[src/rtl/mux_scan_sel.sv]
// mux_scan_sel
//   Parametrised NCH-channel, DW-bit registered multiplexer with a valid/ready
//   output stream. A run-time enable mask zeroes dead channels. Two modes:
//     direct (iMode=0): each output word comes from channel iSelect.
//     scan   (iMode=1): round-robin over enabled channels, DWELL words each.
//
// Ports
//   iClk     in   1        clock, rising edge
//   iRst_n   in   1        asynchronous active-low reset (release is expected
//                          to be synchronised to iClk by the reset tree)
//   iData    in   NCH*DW   channel k occupies iData[k*DW +: DW]
//   iEnMask  in   NCH      1 = channel enabled; disabled channels read as 0
//   iSelect  in   SELW     channel index used in direct mode
//   iMode    in   1        0 = direct, 1 = scan
//   iReady   in   1        downstream accepts oData this cycle
//   oData    out  DW       registered sample
//   oChan    out  SELW     channel index oData came from
//   oValid   out  1        oData/oChan valid

module mux_scan_sel #(
    parameter int NCH   = 8,
    parameter int DW    = 1,
    parameter int SELW  = $clog2(NCH),
    parameter int DWELL = 4
) (
    input  logic              iClk,
    input  logic              iRst_n,
    input  logic [NCH*DW-1:0] iData,
    input  logic [NCH-1:0]    iEnMask,
    input  logic [SELW-1:0]   iSelect,
    input  logic              iMode,
    input  logic              iReady,
    output logic [DW-1:0]     oData,
    output logic [SELW-1:0]   oChan,
    output logic              oValid
);

    localparam int              CNTW     = $clog2(DWELL + 1);
    localparam logic [CNTW-1:0] CNT_LAST = CNTW'(DWELL - 1);

    typedef enum logic [1:0] {
        stDirect,
        stSeek,
        stScan
    } stateT;

    stateT           state, stateNext;
    logic [SELW-1:0] ptr, ptrNext;
    logic [CNTW-1:0] cnt, cntNext;
    logic [DW-1:0]   dataNext;
    logic [SELW-1:0] chanNext;
    logic            validNext;
    logic            load;

    // Sample of channel idx, or 0 when the channel is disabled or idx >= NCH.
    function automatic logic [DW-1:0] chanData(
        input logic [SELW-1:0]   idx,
        input logic [NCH*DW-1:0] data,
        input logic [NCH-1:0]    mask
    );
        logic [DW-1:0] result;
        result = '0;
        for (int k = 0; k < NCH; k++) begin
            if (idx == SELW'(k) && mask[k]) begin
                result = data[k*DW +: DW];
            end
        end
        return result;
    endfunction

    // Lowest enabled index; scanned high-to-low so the lowest match wins.
    function automatic logic [SELW-1:0] firstEnabled(input logic [NCH-1:0] mask);
        logic [SELW-1:0] result;
        result = '0;
        for (int k = NCH - 1; k >= 0; k--) begin
            if (mask[k]) begin
                result = SELW'(k);
            end
        end
        return result;
    endfunction

    // Next enabled index after 'from', wrapping NCH-1 -> 0. Walks the mask
    // rotated so that 'from'+1 is offset 1; offset NCH is 'from' itself, so a
    // lone enabled channel maps back onto itself.
    function automatic logic [SELW-1:0] nextEnabled(
        input logic [SELW-1:0] from,
        input logic [NCH-1:0]  mask
    );
        logic [SELW-1:0] result;
        int              idx;
        result = from;
        for (int d = NCH; d >= 1; d--) begin
            idx = (int'(from) + d) % NCH;
            if (mask[idx]) begin
                result = SELW'(idx);
            end
        end
        return result;
    endfunction

    // A new word may be written when the output slot is empty or being drained.
    assign load = !oValid || iReady;

    always_comb begin
        // NOTE: every output of this block gets a default first (hold current
        // value); a path that skips an assignment would otherwise infer a latch.
        stateNext = state;
        ptrNext   = ptr;
        cntNext   = cnt;
        dataNext  = oData;
        chanNext  = oChan;
        validNext = oValid;

        case (state)
            stDirect: begin
                if (iMode) begin
                    stateNext = stSeek;
                end else if (load) begin
                    dataNext  = chanData(iSelect, iData, iEnMask);
                    chanNext  = iSelect;
                    validNext = 1'b1;
                end
            end

            stSeek: begin
                if (!iMode) begin
                    stateNext = stDirect;
                end else if (iEnMask == '0) begin
                    // Nothing to scan: let the held word drain, then go idle.
                    if (load) begin
                        validNext = 1'b0;
                    end
                end else begin
                    ptrNext   = firstEnabled(iEnMask);
                    cntNext   = '0;
                    stateNext = stScan;
                end
            end

            stScan: begin
                if (!iMode) begin
                    stateNext = stDirect;
                end else if (!iEnMask[ptr]) begin
                    // Current channel was disabled under us: restart the search.
                    stateNext = stSeek;
                end else if (load) begin
                    dataNext  = chanData(ptr, iData, iEnMask);
                    chanNext  = ptr;
                    validNext = 1'b1;
                    if (cnt == CNT_LAST) begin
                        cntNext = '0;
                        ptrNext = nextEnabled(ptr, iEnMask);
                    end else begin
                        cntNext = cnt + 1'b1;
                    end
                end
            end

            default: begin
                stateNext = stDirect;
            end
        endcase
    end

    // NOTE: sequential state uses non-blocking assignments so every register
    // samples pre-edge values regardless of statement order.
    always_ff @(posedge iClk or negedge iRst_n) begin
        if (!iRst_n) begin
            state  <= stDirect;
            ptr    <= '0;
            cnt    <= '0;
            oData  <= '0;
            oChan  <= '0;
            oValid <= 1'b0;
        end else begin
            state  <= stateNext;
            ptr    <= ptrNext;
            cnt    <= cntNext;
            oData  <= dataNext;
            oChan  <= chanNext;
            oValid <= validNext;
        end
    end

endmodule

[config.mk]
export PLATFORM = ihp-sg13g2
export DESIGN_NAME = mux_scan_sel
export DESIGN_NICKNAME = d
export VERILOG_FILES = /design/src/rtl/mux_scan_sel.sv
export SDC_FILE = /design/constraint.sdc
export NUM_CORES = 1
export LEC_CHECK = 0
export ABC_CLOCK_PERIOD_IN_PS = 2700
export BUFFER_PORTS_ARGS = -buffer_cell sg13g2_buf_2
export CORE_UTILIZATION = 64
export CTS_CLUSTER_DIAMETER = 200
export CTS_CLUSTER_SIZE = 7
export DETAILED_ROUTE_END_ITERATION = 10
export MAX_ROUTING_LAYER = Metal4
export PLACE_DENSITY = 0.88
export SYNTH_ARGS = -nofsm -noshare
export SYNTH_HDL_FRONTEND = slang
export SYNTH_SLANG_ARGS = --single-unit
export TNS_END_PERCENT = 5
[constraint.sdc]
create_clock -name iClk -period 2.7 [get_ports iClk]
set_input_delay 0.135 -clock iClk [delete_from_list [all_inputs] [get_ports iClk]]
set_output_delay 0.135 -clock iClk [all_outputs]
set_load 0.1 [all_outputs]
==> run summary, run 1 <==
Outcome: completed
Worst min path class: in -> reg
Core ar.: 0.00435 sq mm
#FFs+latches synth: 13
Sequential element share of the synthesized area: 21.3%
Placed instance area: 0.00318 sq mm
Worst skew pair latency: 0.17 ns
CP Launch Type: flop
Xor and xnor area share after synthesis: 0.972%
Drt via density: 6.72
Setup Fix Bufs, Post-CTS: 0
Gr usage total: 11.5%
Post-route insts no fill: 257
Clock Skews: 0.00108 ns
Fmax: 584 MHz
Leak: 86.2 nW
CP Capture Type: flop
Site Rows: 17
GRT busiest layer: Metal2
Mux share of post-synthesis cell area: 22.4%
Via Count: 1727
Ant. Diodes: 0
Flop pwr share: 31.1%
Share of cells above drive strength 1: 12.8%
Dominant synthesized flop cell: dfrbpq_1
Syn Area/Cell: 13.4 sq um
Top area cells in the synthesized netlist: dfrbpq_1 (21%), mux2_1 (12%), mux4_1 (10%), o21ai_1 (9.4%), nand2_1 (5.3%)
Crit Path Category: reg -> reg
Switching part of the total: 41.1%
GP Congestion: 0.656
Combinational Power Share: 63.5%
RSZ-0062 raised after global routing: false
Reg2Reg Setup Slack: 0.99 ns
Hold Fails Final Rpt: 0
CTS tree: built
WP data required: 2.75 ns
First-pass GRT wire length: 10.3 mm
CTS H-tree lvls: 1
Total routed wirelength: 6.21 mm
Die area: 0.0107 sq mm
Max incr delay on CP: 0.32 ns
Fin area: 0.00321 sq mm
Crit path time final: 1.71 ns
GRT overflow: 0
DRT Pass-1 Iters: 4
Syn nets: 246
Area leader, netlist: dfrbpq_1
Max Transition Viols Final: 0
Total power: 1.11 mW
Largest net degree at the start of global routing: 9
Yosys top cell area share: 21.3%
Tap Cells: 0
Fin crit share: 63.4%
Root Driver: buf_2
Metal4 Resource Use GR: 0%
Syn Inst Count: 223
Setup tns final: 0 ns
Resize count post-CTS: 0
Remaining DRCs: 0
Internal Pwr Total: 654 uW
Synth cell types: 29
Clk buf depth: 2
Syn. warnings: 1
Vias in the first global route: 1751
Crit-path max FO: 7
Starting density of the core: 68.7%
Relative slew slack: 90.0%
Clk sinks: 13
DR iter-0 viols: 170
Post-detail-place hpwl: 5.02 mm
Clock Power Share: 5.4%
DIE WIDTH: 103 um
Critical path, cell by cell: buf_1 -> buf_1 -> mux4_1 -> mux2_1 -> nor4_2 -> a221oi_1 -> o21ai_1 -> nor2_1 -> a22oi_1
Clk slew on worst S/H paths: 0.07 ns
Simple-Gate Fraction of Synth Area: 26.9%
Setup Viol. Count Final: 0
Layout Nets: 281
CP arrival: 1.76 ns
CP dominant cell by count: buf_1
Avg WL per Cell: 24.2 um
Max-fanout violation count: 0
Initial antenna violation count: 0
Metal3 Resource Use GR: 13.4%
Dpl cells: 253
Port Buf Inserts: 27
Peak supply drop: 2.56 mV
Mapped Area: 0.00299 sq mm
CTS Buf Count: 3
Synthesis-to-finish area growth: 7.53%
IO Pins: 28
Main combinational cell family by area after synthesis: simple AND/OR/NAND/NOR gates
Power Density: 345 mW/mm^2
Slew @ Worst Pin: 0.250 ns
Die H: 103 um
Max_cap viols: 0
Net Switching: 455 uW
Hold Buf Count CTS: 0
Routed Antenna Nets: 0
Compound-cell area share of the yosys netlist: 19.4%
Slowest cell on the critical path: mux4_1
Metal2 Use GR: 20.3%
## registers in the layout (all words and copies together) (netlist names)
| signal | count |
|---|---|
| ptr | 3 |
| cnt | 3 |
| oChan | 3 |
| oValid | 1 |
| oData | 1 |
| state | 2 |
## metal layers
layer	part of all wire, %	wire [um]
Metal2	48	2970
Metal3	47	2930
Metal4	5.1	315
Metal5	0	0
## kinds of logic (layout without fill, tap and decap cells)
logic type,count (synthesis),count (layout)
flops,13,13
buf+inv,30,64
simple gates,91,91
xor+xnor,2,2
compound gates,59,59
mux,28,28
## per-stage QoR
step	utilization [%]	hold slack (ns)	worst slack, ns
after floorplan	-	0.222	1.40
after global placement	73.1	0.269	1.09
after detailed placement	73.1	0.271	1.02
after CTS	73.8	0.145	1.00
after global routing	73.8	0.143	0.846
final	73.8	0.150	0.989
## cell usage after synthesis (all sizes together), types with 6 or more instances
cell type and number:
o21ai 31, nand2 22, mux2 20, buf 17, nand3 17, a21oi 14, dfrbpq 13, inv 13
nor2 13, nand2b 9, nor2b 9, mux4 8, a22oi 7, or2 6
## cell usage in the layout (no fill, tap or decap), types with 3 or more instances in the layout
master,instances
a21o_1,3
nand4_1,3
mux2_1,19
a221oi_1,4
or2_1,6
inv_1,14
nand2b_1,8
nor2_1,13
a21oi_1,14
dfrbpq_1,13
o21ai_1,31
and2_1,4
nand2_1,22
mux4_1,8
buf_1,20
nand3_1,17
a22oi_1,7
nor2b_1,9
buf_2,30
## worst max-delay path, delay by kind of cell (launching register included)
family	cells	cell delay [ns]
multiplexers	2	0.46
flip-flops	1	0.24
buffers and inverters	2	0.41
AO/OA/AOI/OAI	3	0.27
AND/OR/NAND/NOR	2	0.22
## area by class of cell
cell class | count | area [sq um]
Clock buffer | 3 | 27.2
Timing Repair Buffer | 47 | 390
Fill cell | 221 | 1140
Multi-Input combinational cell | 180 | 2080
Inverter | 13 | 70.8
Clock inverter | 1 | 5.44
Sequential cell | 13 | 637
## worst paths after layout
check                           startpoint       end  cells after the start
worst min-delay path                 iMode  state[0]                      2
max in group asynchronous           iRst_n    oValid                      2
min in group asynchronous           iRst_n    cnt[2]                      1
worst max-delay path                ptr[0]    ptr[1]                      9
worst max register to register      ptr[0]    ptr[1]                      9
worst min register to register      cnt[2]    cnt[2]                      1
## power by group through the flow
stage	clock network (mW)	logic [mW]	registers, mW
after floorplan	0	0.527	0.411
after global placement	0	0.686	0.349
after detailed placement	0	0.691	0.349
after CTS	0.0614	0.693	0.344
after global routing	0.0669	0.759	0.349
final	0.0598	0.704	0.345
No activity file was read; power rests on OpenSTA's default activity.
==> run 2: changes to the inputs <==
--- a/config.mk
+++ b/config.mk
@@ -5,14 +5,15 @@
 export SDC_FILE = /design/constraint.sdc
 export NUM_CORES = 1
 export LEC_CHECK = 0
-export ABC_CLOCK_PERIOD_IN_PS = 2700
+export ABC_AREA = 1
+export ABC_CLOCK_PERIOD_IN_PS = 1540
 export BUFFER_PORTS_ARGS = -buffer_cell sg13g2_buf_2
-export CORE_UTILIZATION = 64
+export CORE_UTILIZATION = 53
 export CTS_CLUSTER_DIAMETER = 200
 export CTS_CLUSTER_SIZE = 7
 export DETAILED_ROUTE_END_ITERATION = 10
 export MAX_ROUTING_LAYER = Metal4
-export PLACE_DENSITY = 0.88
+export PLACE_DENSITY = 0.78
 export SYNTH_ARGS = -nofsm -noshare
 export SYNTH_HDL_FRONTEND = slang
 export SYNTH_SLANG_ARGS = --single-unit
==> constraint.sdc (replaced) <==
create_clock -name iClk -period 1.54 [get_ports iClk]
set_input_delay 0.077 -clock iClk [delete_from_list [all_inputs] [get_ports iClk]]
set_output_delay 0.077 -clock iClk [all_outputs]
set_load 0.1 [all_outputs]
==> run 2 against run 1 <==
  * Sequential share of layout area hardly changed
  * Non-clock buffer count up 7
  * Routed wire length is 5.4% lower
  * Worst setup slack got worse by 0.94 ns
  * Fmax up 15%
  * Clock power is 150% higher
  * Worst hold slack worse by 0.013 ns
  * Global-route usage down 1.4 points
  * Critical path depth increased by 3
  * Clock skew down 0.00055 ns
  * Cell count is 20% higher
==> run summary, run 2 <==
Post-route insts no fill: 308
Ant. Diodes: 0
R2R depth: 12
Crit Reg-Reg Endpoint: ptr[1]
Syn Inst Count: 257
CP Launch Type: flop
Tap Cells: 0
Outcome: completed
Setup Viol. Count Final: 0
Clk sinks: 13
Final worst slack: 0.0538 ns
Placed instance area: 0.00299 sq mm
Most instantiated cells after synthesis: nand2_1 (71), nor2_1 (31), inv_1 (27)
Top Registers: cnt x3, oChan x3, ptr x3
CTS Buf Count: 3
Gr usage total: 10.1%
Metal3 WL: 2.64 mm
Most common cell after layout, fill and taps aside: nand2_1
Remaining DRCs: 0
Fmax: 673 MHz
Site Rows: 18
Core ar.: 0.00487 sq mm
Clk buf depth: 2
IO Pins: 28
Hold Buf Count CTS: 0
Max-fanout violation count: 0
First-pass GRT wire length: 9.52 mm
WL Metal2: 3.02 mm
Starting density of the core: 56.9%
Dpl cells: 295
Syn Area/Cell: 10.8 sq um
Total routed wirelength: 5.87 mm
GP Congestion: 0.598
Clk slew on worst S/H paths: 0.05 ns
Post-place setup slack: -0.0135 ns
Vias in the first global route: 1739
Via Count: 1821
Hold slack: 0.137 ns
Layout Nets: 332
Share of cells above drive strength 1: 20.5%
Fin area: 0.00323 sq mm
Drt via density: 5.91
Synth cell types: 27
Power Density: 822 mW/mm^2
Metal4 WL: 213 um
Top area cells in the synthesized netlist: dfrbpq_1 (23%), nand2_1 (19%), nor2_1 (8.1%), nand3_1 (7.2%), o21ai_1 (7.2%)
DIE WIDTH: 107 um
Dominant synthesized flop cell: dfrbpq_1
CTS tree: built
Die area: 0.0115 sq mm
Routed Antenna Nets: 0
Mapped Area: 0.00277 sq mm
Port Buf Inserts: 27
Post-detail-place hpwl: 4.62 mm
Worst skew pair latency: 0.18 ns
WP data required: 1.60 ns
RSZ-0062 raised after global routing: true
Die H: 107 um
Root Driver: buf_4
Filler cells: 287
Worst min path class: in -> reg
Worst hold endpoint: oChan[0]
Hold Startpoint: iSelect[0]
CTS H-tree lvls: 1
Clock Skews: 0.000531 ns
Fin crit share: 96.5%
Area leader, netlist: dfrbpq_1
Yosys top cell area share: 23.0%
Worst R2R Start: ptr[0]
CP arrival: 1.55 ns
Leak: 116 nW
Crit-path max FO: 7
Relative slew slack: 90.7%
Crit Path Category: reg -> reg
Hold Path Cell Cnt: 3
Reg2Reg Setup Slack: 0.05 ns
Most frequent cell after synthesis: nand2_1
DR iter-0 viols: 94
Max Transition Viols Final: 0
CP Capture Type: flop
Synthesis-to-finish area growth: 16.8%
DRT Pass-1 Iters: 4
#FFs+latches synth: 13
Hold Fails Final Rpt: 0
Syn. warnings: 1
GRT overflow: 0
Syn nets: 280
Most frequent cells in the layout: nand2_1 (67), inv_1 (27), buf_2 (27)
Initial antenna violation count: 0
Max_cap viols: 0
Peak supply drop: 8.55 mV
Avg WL per Cell: 19.1 um
Sequential element share of the synthesized area: 23.0%
Largest net degree at the start of global routing: 9
Slew @ Worst Pin: 0.232 ns
Crit path time final: 1.49 ns
Setup tns final: 0 ns
## run 2: layout make-up
type                       count  area [sq um]  area share (%)
clock inverter                 1          5.44           0.168
timing repair buffer          54           517            16.0
multi-input combinational    209          1860            57.5
sequential                    13           640            19.8
inverter                      28           167            5.17
clock buffer                   3          43.5            1.35
## run 2: how the worst max path moves through the flow
stage | to | slack (ns) | start
floorplan | oChan[1] | 0.19 | ptr[0]
global placement | ptr[2] | -0.02 | ptr[0]
detailed placement | ptr[0] | -0.01 | ptr[0]
CTS | ptr[2] | 0.04 | ptr[1]
global route | ptr[1] | -0.08 | ptr[0]
finish | ptr[1] | 0.05 | ptr[0]
## run 2: worst max-delay path: stages, from the launching register on
cell      delay (ns)
dfrbpq_2        0.24
buf_8           0.10
buf_4           0.10
nand2_1         0.07
nand3_1         0.06
nand3_1         0.09
o21ai_1         0.10
nand3_1         0.14
o21ai_1         0.17
nand3_1         0.13
nor2_1          0.09
nand2_1         0.06
nand2_1         0.03
## run 2: layer usage
layer	share of wire [%]	up-vias	global-route usage [%]
Metal5	0	-	-
Metal1	-	946	-
Metal3	45	61	11.8
Metal2	51	814	17.8
Metal4	3.6	0	0
## run 2: through the flow
stage / utilization, % / total power [mW]
CTS: 62.6 / 2.36
global route: 66.4 / 2.89
finish: 66.4 / 2.66
detailed placement: 61.5 / 2.21
global placement: 61.5 / 2.19
floorplan: - / 1.96
## run 2: timing repair
item                                    CTS  global route
setup buffers                             0             9
endpoints found under the setup margin    4             7
resized for setup                         1            21
pin swaps                                 0            16
## run 2: where the power goes
part / switching [mW] / internal [mW]
logic: 1.17 / 0.681
clock network: 0.0728 / 0.0738
registers: 0.0640 / 0.598
total: 1.30 / 1.35
## run 2: kinds of logic after synthesis
group / share of synthesized area [%]
multiplexers: 1.31
buffers and inverters: 11.8
AND/OR/NAND/NOR: 46.6
AO/OA/AOI/OAI: 15.2
XOR/XNOR: 2.10
flip-flops: 23.0
